## config.mk

```make
export PLATFORM = asap7
export DESIGN_NAME = k_rpack_t1
export DESIGN_NICKNAME = d
export VERILOG_FILES = /design/src/rtl/k_rpack_t1.sv
export SDC_FILE = /design/constraint.sdc
export NUM_CORES = 1
export LEC_CHECK = 0
export BUFFER_PORTS_ARGS = -buffer_cell BUFx2_ASAP7_75t_R
export CORE_MARGIN = 1
export CORE_UTILIZATION = 54
export CORNER = BC
export DETAILED_ROUTE_END_ITERATION = 8
export GPL_TIMING_DRIVEN = 0
export PLACE_DENSITY = 0.81
export SLEW_MARGIN = 10
export SYNTH_ARGS = -nofsm -noshare
export SYNTH_HDL_FRONTEND = slang
export SYNTH_SLANG_ARGS = --single-unit
```

## constraint.sdc

```tcl
# times in ps, capacitances in fF
create_clock -name rclk -period 225 [get_ports rclk]
set_input_delay 11.25 -clock rclk [delete_from_list [all_inputs] [get_ports rclk]]
set_output_delay 11.25 -clock rclk [all_outputs]
set_load 2 [all_outputs]
```

## src/rtl/k_rpack_t1.sv

```systemverilog
// k_rpack_t1: read-side drain engine for the 2-deep CDC FIFO.
// Pops data_size-bit words via rrdy/rget and packs PACK of them (lane 0 in
// the LSBs) into one wide word presented on a registered valid/ready stream.
// A flush pulse forces out a partially filled word.
// Optional feature macro: K_RPACK_PARITY_EN adds per-lane even parity m_par.
// Ports:
//   rclk, rrst_n        read-domain clock, synchronous active-low reset
//   rdata, rrdy, rget   FIFO read port (rget is combinational)
//   flush               single-cycle partial-word request
//   m_data, m_cnt       packed word and number of valid lanes
//   m_valid, m_ready    output stream handshake
//   m_par               per-lane parity (K_RPACK_PARITY_EN only)
module k_rpack_t1 #(
   parameter int unsigned data_size = 8,
   parameter int unsigned PACK      = 4,
   parameter int unsigned CNT_W     = 3
) (
   input  logic                      rclk,
   input  logic                      rrst_n,
   input  logic [data_size-1:0]      rdata,
   input  logic                      rrdy,
   output logic                      rget,
   input  logic                      flush,
   output logic [data_size*PACK-1:0] m_data,
   output logic [CNT_W-1:0]          m_cnt,
   output logic                      m_valid,
   input  logic                      m_ready
`ifdef K_RPACK_PARITY_EN
   ,
   output logic [PACK-1:0]           m_par
`endif
);

   localparam int unsigned IDX_W = (PACK > 1) ? $clog2(PACK) : 1;
   localparam int unsigned W     = data_size * PACK;

   typedef enum logic {FILL = 1'b0, HOLD = 1'b1} state_t;

   state_t           state, state_next;
   logic [IDX_W-1:0] idx, idx_next;
   logic [W-1:0]     data_next;
   logic [CNT_W-1:0] cnt_next;
   logic             valid_next;

   // Pop whenever filling, or when the presented word is being accepted.
   assign rget = rrst_n & rrdy & ((state == FILL) | ((state == HOLD) & m_ready));

   // Next-state, lane capture and output-word computation.
   always_comb begin
      state_next = state;
      idx_next   = idx;
      data_next  = m_data;
      cnt_next   = m_cnt;
      case (state)
         FILL: begin
            if (rget) begin
               for (int i = 0; i < int'(PACK); i++) begin
                  if (idx == IDX_W'(i)) data_next[i*data_size +: data_size] = rdata;
               end
               // Last lane or flush with a pop: popped word is included.
               if ((idx == IDX_W'(PACK - 1)) || flush) begin
                  state_next = HOLD;
                  cnt_next   = CNT_W'(idx) + CNT_W'(1);
                  idx_next   = '0;
               end else begin
                  idx_next = idx + IDX_W'(1);
               end
            end else if (flush && (idx != '0)) begin
               state_next = HOLD;
               cnt_next   = CNT_W'(idx);
               idx_next   = '0;
            end
         end
         HOLD: begin
            // Handshake: start a fresh cleared word, overlapping its first pop.
            if (m_ready) begin
               state_next = FILL;
               cnt_next   = '0;
               data_next  = '0;
               idx_next   = '0;
               if (rget) begin
                  data_next[data_size-1:0] = rdata;
                  idx_next                 = IDX_W'(1);
               end
            end
         end
         default: begin
            state_next = FILL;
         end
      endcase
      valid_next = (state_next == HOLD);
   end

   // State and registered outputs.
   always_ff @(posedge rclk) begin
      if (!rrst_n) begin
         state   <= FILL;
         idx     <= '0;
         m_data  <= '0;
         m_cnt   <= '0;
         m_valid <= 1'b0;
      end else begin
         state   <= state_next;
         idx     <= idx_next;
         m_data  <= data_next;
         m_cnt   <= cnt_next;
         m_valid <= valid_next;
      end
   end

`ifdef K_RPACK_PARITY_EN
   logic [PACK-1:0] par_next;

   // Parity tracks the word being registered; cleared lanes give 0.
   always_comb begin
      par_next = '0;
      for (int i = 0; i < int'(PACK); i++) begin
         par_next[i] = ^data_next[i*data_size +: data_size];
      end
   end

   always_ff @(posedge rclk) begin
      if (!rrst_n) m_par <= '0;
      else         m_par <= par_next;
   end
`endif

endmodule

```

==> metrics.txt, run 1 <==
largest net degree at the start of global routing=12; vias in the first global route=~1900; wire per inst=1.551 microns; Data arrival, critical path=217 ps; worst slew pin tran=about 47 ps; synth unique cells=20; DRT antenna net count=0; CTS Buf Count=5; Die Wd=9.147 microns; Die Area=between 80 and 90 sq um; Mapped Avg Cell Area=around 0.12 sq um; Critical Path RT=around 260 ps; Syn Nets=242; routed vias/inst=about 6.2; IO Port Bufs=47; via count=about 2100; layout cell share with drive strength beyond 1=around 53%; Max Transition Viols Final=0; Skew-Pair Late Insertion Delay=~38 ps; RePlAce Congestion=0.5046; Final min period=between 150 and 200 ps; final setup violation count=0; RSZ-0062 raised after global routing=no; Layout Utilization=67.82%; Worst Hold Depth=3; Antenna Cells=0; post-synthesis to final-layout area growth=22.09%; kind of start point of the critical path=flip-flop; Max VDD drop=3421 uV; Hold Buf Count CTS=2; clk buf depth=2; hold crit path type=in -> reg; Leak=~0.023 uW; final-report hold violation count=0; # clock sinks=38; Hold WS=around 0.52 ps; Post-Syn Area=between 20 and 30 sq um; total track usage=about 7.7%; CP Capture Type=flip-flop; first-pass GRT wire length=around 860 microns; TritonRoute pass-1 iters=4; final setup skew=between 2 and 2.5 ps; crit-path cells=BUFx6f -> AND4x1 -> BUFx6f -> AO22x2 -> BUFx6f -> OA211x2 -> OA21x2; number of synthesized register bits=38; sequential-to-total area share from yosys stat=~40%; crit path kind=reg -> reg; TritonCTS clock tree=done; Die Span Y=9.147 microns; yosys synthesis warning count=1; max-cap violations=0; crit-path max FO=10; Post CTS Setup Buffer Count=0; CP dominant cell by count=BUFx6f; total power=between 500 and 600 uW; Setup TNS Final=0 ps; pwr/cell area=approximately 15000 nW/um^2; upper clock frequency limit=5.369 GHz; R2R cell count=7; clk slew on worst S/H paths=~25 ps; Slew HR=85.18%; period utilization=82.78%; status=complete, no violations; number of top-level pins=50; Cell Rows=26; Cells after Synth=between 200 and 250; starting DRC count in detailed routing=11; crit-path max cell delay=approximately 42 ps; post-cts repair resize count=0; CTS root buffer=BUFx2; starting density of the core=55.55%; WL final=529 microns; global route overflow=0; detailed-route DRC error count=0; Layout Nets=301; CP max-delay cell=DFFHQNx1; core area=49.66 sq um; DP HPWL=about 400 microns; H-tree Lvls=2
[area by class of cell]
| cell class | instances | area (sq um) |
|---|---|---|
| buffer | 16 | 1.545 |
| clock buffer | 8 | 0.7873 |
| fill | 285 | 15.98 |
| inverter | 40 | 1.764 |
| multi-input combinational | 135 | 13.19 |
| sequential | 38 | 11.08 |
| tap | 52 | 1.516 |
| timing repair buffer | 52 | 3.791 |
[per-stage QoR]
stage / setup slack, ps / instance area, sq um / cells
after detailed placement: 37.51 / 32.53 / 328
after global placement: 37.86 / 32.53 / 328
final: 38.74 / 33.68 / 341
after CTS: 39.82 / 33.46 / 338
after global routing: 34.61 / 33.68 / 341
after floorplan: 43.80 / 27.59 / 229
[cell families (layout without fill, tap and decap cells)]
logic type	count (synthesis)	after routing	share of synthesized area [%]
buffers and inverters	56	116	12.00
and+or+nand+nor	75	75	24.15
xor gates and xnor gates	2	2	1.163
AOI/OAI and AO/OA	58	58	22.52
DFF	38	38	40.17
[layer usage]
layer  vias to the layer above  routed length (microns)  GRT usage, %
M1                         862                        -             -
M2                        1084                      211         17.11
M3                         133                      253         15.27
M4                          26                       48         2.395
M5                           0                       17         2.553
M6                           0                        0             0
M7                           -                        0             0
[synth_stat cells]
library cell	n	area (sq um)
INVx1	39	1.706
DFFHQNx1	38	11.08
OA21x2	38	3.878
AND3x1	25	2.187
AND2x2	21	1.837
NOR2x1	20	1.750
OA211x2	13	1.516
BUFx2	10	0.7290
BUFx6f	4	0.5832
NAND2x1	4	0.3499
AO21x1	3	0.2624
AND5x1	2	0.2333
AO22x1	2	0.2624
BUFx4f	2	0.2333
OR4x1	2	0.2041
XNOR2x2	2	0.3208
AND4x1	1	0.1021
AO22x2	1	0.1458
AO33x2	1	0.1458
INVx2	1	0.05832
[final timing paths]
path | startpoint | slack, ps | end
hold / removal | rdata[6] | 0.5 | m_data[22]
hold reg to reg | m_cnt[1] | 49 | m_cnt[1]
setup reg to reg | idx[0] | 39 | m_data[3]
setup / recovery | idx[0] | 39 | m_data[3]
[critical path, delay by kind of cell (launching register included)]
family                 cells  cell delay (ps)
buffers and inverters      3               53
DFF                        1               42
AOI/OAI and AO/OA          3               58
and+or+nand+nor            1               25
[sequential cells by signal, summed over array words and instances (netlist names)]
name,count
state,1
m_cnt,3
m_data,32
idx,2
[where the power goes]
part	switching, uW	internal [uW]	leakage (uW)
Combinational	42.9	39.6	0.0162
Clock	84.7	76.3	0.000576
Sequential	3.63	263	0.00625
Total	131	379	0.0230
[layout by cell type, fill, tap and decap left out]
cell type	synthesis	final
AO22x1	2	2
OA21x2	38	38
BUFx4f	2	3
BUFx2	10	68
OR4x1	2	2
BUFx6f	4	4
AO21x1	3	3
INVx1	39	39
BUFx12	0	1
AO33x2	1	1
INVx2	1	1
AO22x2	1	1
NOR2x1	20	20
AND5x1	2	2
AND2x2	21	21
NAND2x1	4	4
DFFHQNx1	38	38
AND3x1	25	25
OA211x2	13	13
XNOR2x2	2	2
AND4x1	1	1
Power figures use the tool's default switching activity.
==> run 2, diff against run 1 <==
--- a/config.mk
+++ b/config.mk
@@ -5,9 +5,10 @@
 export SDC_FILE = /design/constraint.sdc
 export NUM_CORES = 1
 export LEC_CHECK = 0
+export ABC_AREA = 1
 export BUFFER_PORTS_ARGS = -buffer_cell BUFx2_ASAP7_75t_R
 export CORE_MARGIN = 1
-export CORE_UTILIZATION = 54
+export CORE_UTILIZATION = 55
 export CORNER = BC
 export DETAILED_ROUTE_END_ITERATION = 8
 export GPL_TIMING_DRIVEN = 0
==> constraint.sdc (replaced) <==
# times in ps, capacitances in fF
create_clock -name rclk -period 190 [get_ports rclk]
set_input_delay 9.5 -clock rclk [delete_from_list [all_inputs] [get_ports rclk]]
set_output_delay 9.5 -clock rclk [all_outputs]
set_load 2 [all_outputs]
==> run 2 against run 1 <==
Utilization rose by 1.5 points; sequential power grew 18%; die area up 8.0%; design area grew 12%; power is 25% higher; register-to-register slack got worse by 13 ps; cell count increased by 11%; count of clock-buffer cells in the layout unchanged; first-iteration DRC count rose to 2.7 times the previous value; synthesized area grew 12%; clock power is 17% higher; critical path type is now reg -> out; largest cell class unchanged.
==> metrics.txt, run 2 <==
Post CTS Setup Buffer Count=0; RePlAce Congestion=about 0.50; Worst Hold Depth=5; final-layout fill cell count=around 320; Cells after Synth=256; DP HPWL=between 400 and 500 microns; layout cell share with drive strength beyond 1=between 40% and 50%; Critical Path RT=approximately 180 ps; upper clock frequency limit=roughly 5.8 GHz; Yosys top cell by area=DFFHQNx1; Max Transition Viols Final=0; number of synthesized register bits=38; Mapped Avg Cell Area=about 0.12 sq um; worst reg2reg setup slack=26 ps; Most used DFF post-synth=DFFHQNx1; post-route setup slack=about 17 ps; Area contributors post-synth=DFFHQNx1 (36%), AOI21x1 (8.7%), OAI21x1 (8.7%); worst slew pin tran=~74 ps; delay-heaviest family, CP=flip-flops; total track usage=~8%; Antenna Cells=0; Top Registers=m_data: 32 flops, m_cnt: 3 flops, idx: 2 flops; CP bufs+invs=2; largest net degree at the start of global routing=12; pwr/cell area=roughly 17000 nW/um^2; R2R cell count=6; Syn Nets=~270; crit-path max FO=7; Leak=around 0.025 uW; Skew-Pair Late Insertion Delay=between 30 and 40 ps; core area=54.33 sq um; Setup TNS Final=0 ps; Data arrival, critical path=approximately 160 ps; Finished Layout Cells=about 380; Max VDD drop=roughly 4200 uV; wire per inst=approximately 1.5 microns; max-cap violations=0; # clock sinks=38; CP Capture Type=output pin; Die Wd=between 9 and 10 microns; Yosys top cell area share=a little over a third; Placed Cells=359; status=complete, no violations; asr flop ratio synth=0%; number of top-level pins=50; number of cells on the critical path=4; post-synthesis to final-layout area growth=21.50%; sequential-to-total area share from yosys stat=35.76%; RR Endpoint=m_data[26]; via count=approximately 2200; Post-synth top cells=INVx1 (52), DFFHQNx1 (38), OA21x2 (25); kind of start point of the critical path=flip-flop; most frequent cell after synthesis=INVx1; Largest Register=m_data; yosys synthesis warning count=1; IO Port Bufs=49; synth unique cells=23; DP Worst Slack=around 27 ps; TritonRoute pass-1 iters=2; final setup violation count=0; clk buf depth=2; starting density of the core=57.03%; CTS Buf Count=5; TritonCTS clock tree=done; Layout Nets=~340; RSZ-0062 raised after global routing=no; Die Span Y=9.505 microns; vias in the first global route=roughly 2100; Slew HR=76.91%; post-cts repair resize count=0; final setup skew=around 3.5 ps; commonest cells after routing, fill and taps aside=BUFx2 (70), INVx1 (52), DFFHQNx1 (38), OA21x2 (25); max reg flops=32; routed vias/inst=around 5.8; Hold Path Origin=flush; CTS root buffer=BUFx2; global route overflow=0; WL final=approximately 560 microns; first-pass GRT wire length=about 940 microns; Cell Rows=27; period utilization=~91%; starting DRC count in detailed routing=30; hold crit path type=in -> reg; Hold Crit Endpoint=idx[1]; Die Area=approximately 90 sq um; Final min period=about 170 ps; detailed-route DRC error count=0; final-report hold violation count=0; crit-path cells=BUFx12f -> NOR2x2 -> NOR2x2 -> BUFx2; CP dominant cell by count=NOR2x2; crit path kind=reg -> out; H-tree Lvls=2; commonest non-fill, non-tap cell in the layout=BUFx2; Post-Syn Area=~31 sq um; crit-path max cell delay=46 ps; clk slew on worst S/H paths=25 ps; DRT antenna net count=0; R2R Path Start=state; CP max-delay cell=DFFHQNx1
## run 2: changes by cell type after synthesis, sizes merged, moves of 15 or more
cell	delta
AND3	-17
OAI21	+23
AOI21	+23
INV	+15
NAND2	+20
## run 2: final cells by class
| cell class | instances | area [sq um] | area share, % |
|---|---|---|---|
| Multi-Input combinational cell | 152 | 16.18 | 42.99 |
| Inverter | 55 | 2.508 | 6.661 |
| Buffer | 11 | 1.210 | 3.215 |
| Sequential cell | 38 | 11.08 | 29.43 |
| Tap cell | 54 | 1.575 | 4.183 |
| Timing Repair Buffer | 59 | 4.301 | 11.43 |
| Clock buffer | 8 | 0.7873 | 2.091 |
## run 2: through the flow
step                power (uW)  util [%]  area [sq um]  hold WS (ps)
global route             651.5     69.30         37.65         6.874
finish                   635.7     69.30         37.65         8.007
detailed placement       454.8     66.51         36.13         39.97
global placement         453.7     66.51         36.13         38.91
CTS                      635.9     69.16         37.57       0.04673
floorplan                427.9         -         30.98         19.79
## run 2: logic make-up after synthesis
| kind of cell | synth area share [%] |
|---|---|
| DFF | 35.76 |
| AOI/OAI and AO/OA | 28.99 |
| buffers and inverters | 12.00 |
| and+or+nand+nor | 23.25 |
## run 2: power breakdown
part | total, uW | switching (uW) | internal [uW]
clock | 189 | 98.8 | 90.3
combinational | 133 | 80.9 | 51.6
sequential | 314 | 2.69 | 311
## run 2: per-layer routing
| layer | vias to the layer above | global-route usage [%] | wire length [microns] |
|---|---|---|---|
| M5 | 0 | 3.503 | 32 |
| M3 | 104 | 16.81 | 271 |
| M2 | 1113 | 16.68 | 207 |
| M6 | 0 | 0 | 0 |
| M1 | 924 | - | - |
| M7 | - | 0 | 0 |
| M4 | 35 | 2.894 | 50 |
## run 2: worst register-to-register path, stage by stage, from the launching register on
cell and delay (ps):
DFFHQNx1 46, BUFx12f 19, NOR2x2 17, NOR2x2 22, INVx2 24, OAI21x1 14, AOI21x1 11
## run 2: worst max path at each step
| stage | from | endpoint | slack, ps |
|---|---|---|---|
| after floorplan | state | m_data[2] | 34 |
| after global placement | state | m_data[2] | 28 |
| after detailed placement | state | m_data[3] | 27 |
| after CTS | state | rget | 18 |
| after global routing | state | rget | 11 |
| final | state | rget | 17 |
## run 2: what timing repair did
item,in CTS,in global routing
hold endpoints to repair,17,1
setup endpoints to repair,0,0
hold buffers,9,1
==> run 3, diff against run 2 <==
--- a/config.mk
+++ b/config.mk
@@ -5,11 +5,11 @@
 export SDC_FILE = /design/constraint.sdc
 export NUM_CORES = 1
 export LEC_CHECK = 0
-export ABC_AREA = 1
 export BUFFER_PORTS_ARGS = -buffer_cell BUFx2_ASAP7_75t_R
 export CORE_MARGIN = 1
-export CORE_UTILIZATION = 55
+export CORE_UTILIZATION = 54
 export CORNER = BC
+export CTS_CLUSTER_SIZE = 10
 export DETAILED_ROUTE_END_ITERATION = 8
 export GPL_TIMING_DRIVEN = 0
 export PLACE_DENSITY = 0.81
==> run 3 against run 2 <==
Wire length decreased by 4.8%; worst hold slack got worse by 4.0 ps; cell count decreased by 7.7%; count of clock-buffer cells in the layout unchanged; critical endpoint is now m_data[2]; largest power group unchanged.
==> metrics.txt, run 3 (synthesized netlist as in run 1, its figures left out) <==
final setup violation count=0; Antenna Cells=0; worst slew pin tran=around 47 ps; delay-heaviest family, CP=compound AO/OA/AOI/OAI gates; core area=a little under 50 sq um; max reg flops=32; pwr/cell area=17770 nW/um^2; Leak=approximately 0.023 uW; DRT antenna net count=0; wl on M2=approximately 220 microns; commonest non-fill, non-tap cell in the layout=BUFx2; largest net degree at the start of global routing=12; total track usage=under 10%; Setup TNS Final=0 ps; Die Span Y=just over 9 microns; RSZ-0062 raised after global routing=no; max-cap violations=0; crit-path max FO=10; Critical Path RT=about 220 ps; Largest Register=m_data; Layout Nets=around 310; TritonRoute pass-1 iters=4; starting density of the core=55.55%; CP Capture Type=flip-flop; crit-path cells=BUFx6f -> AND4x1 -> BUFx6f -> AO22x2 -> BUFx6f -> OA211x2 -> OA21x2; WL final=between 500 and 600 microns; Die Wd=roughly 9.1 microns; Skew-Pair Late Insertion Delay=~38 ps; Cell Rows=26; # clock sinks=38; CP dominant cell by count=BUFx6f; crit-path max cell delay=~42 ps; routed vias/inst=about 6.2; period utilization=between 90 and 100%; Data arrival, critical path=about 210 ps; via count=2154; Routed M4 length=around 40 microns; Final min period=between 150 and 200 ps; hold crit path type=in -> reg; final-layout fill cell count=281; post-synthesis to final-layout area growth=24.26%; Max VDD drop=4069 uV; CP max-delay cell=DFFHQNx1; starting DRC count in detailed routing=13; final-report hold violation count=0; Max Transition Viols Final=0; layout cell share with drive strength beyond 1=between 50% and 60%; upper clock frequency limit=between 5 and 6 GHz; CP bufs+invs=3; H-tree Lvls=2; global route overflow=0; commonest cells after routing, fill and taps aside=BUFx2 (73), INVx1 (39), OA21x2 (38), DFFHQNx1 (38), AND3x1 (25); M3 WL=252 microns; post-cts repair resize count=0; number of top-level pins=50; clk slew on worst S/H paths=between 20 and 30 ps; detailed-route DRC error count=0; Slew HR=a little under nine tenths; IO Port Bufs=47; CTS root buffer=BUFx2; clk buf depth=2; Layout Utilization=between 60 and 70%; DP HPWL=about 400 microns; final setup skew=~2.3 ps; RePlAce Congestion=between 0.5 and 0.6; CTS Buf Count=5; TritonCTS clock tree=done; Top Registers=m_data: 32 flops, m_cnt: 3 flops, idx: 2 flops; Die Area=83.67 sq um; kind of start point of the critical path=flip-flop; first-pass GRT wire length=between 800 and 900 microns; wire per inst=between 1.5 and 2 microns; status=complete, no violations; vias in the first global route=around 2000; crit path kind=reg -> reg
-- run 3: path summary, 6_finish.rpt --
path | slack, ps | cells after the start | start | to
hold / removal | 4 | 3 | flush | m_cnt[1]
hold reg to reg | 49 | 2 | m_cnt[1] | m_cnt[1]
setup / recovery | 7 | 7 | idx[0] | m_data[2]
setup reg to reg | 7 | 7 | idx[0] | m_data[2]
-- run 3: per-layer routing --
metal / vias up / global-route usage, % / share of wire, %
M4: 26 / 2.203 / 7.7
M5: 0 / 2.553 / 3.2
M6: 0 / 0 / 0
M7: - / 0 / 0
M2: 1114 / 17.41 / 42
M3: 138 / 15.78 / 47
M1: 876 / - / -
-- run 3: layout make-up --
| class | count | area (sq um) | area share, % |
|---|---|---|---|
| Clock buffer | 8 | 0.7873 | 2.297 |
| Buffer | 16 | 1.545 | 4.509 |
| Inverter | 40 | 1.764 | 5.147 |
| Timing Repair Buffer | 59 | 4.389 | 12.80 |
| Tap cell | 52 | 1.516 | 4.424 |
| Sequential cell | 38 | 11.08 | 32.33 |
| Multi-Input combinational cell | 135 | 13.19 | 38.49 |
-- run 3: what timing repair did --
action,CTS,global route
endpoints found under the setup margin,0,2
setup buffers,0,2
endpoints found under the hold margin,10,0
hold buffers,10,0
-- run 3: stage by stage --
step | hold WS (ps) | cell area (sq um) | cells | setup slack [ps] | power [uW]
2_1_floorplan | 17.46 | 27.59 | 229 | 8.796 | 399.4
3_3_place_gp | 35.57 | 32.53 | 328 | 2.864 | 423.0
3_5_place_dp | 35.35 | 32.53 | 328 | 2.509 | 422.9
4_1_cts | 3.416 | 34.04 | 346 | 4.821 | 605.8
5_1_grt | 3.682 | 34.28 | 348 | 3.831 | 621.3
6_report | 3.979 | 34.28 | 348 | 7.253 | 609.2
-- run 3: report_power, final --
part | leakage (uW) | total, uW | internal (uW) | switching [uW]
logic | 0.0166 | 104 | 51.4 | 52.3
clock network | 0.000576 | 190 | 90.3 | 99.8
registers | 0.00625 | 315 | 311 | 4.30
total | 0.0235 | 609 | 453 | 156
-- run 3: worst reg2reg max path: stages, from the launching register on --
cell and delay [ps]:
DFFHQNx1 42, BUFx6f 18, AND4x1 25, BUFx6f 16
AO22x2 23, BUFx6f 17, OA211x2 20, OA21x2 15
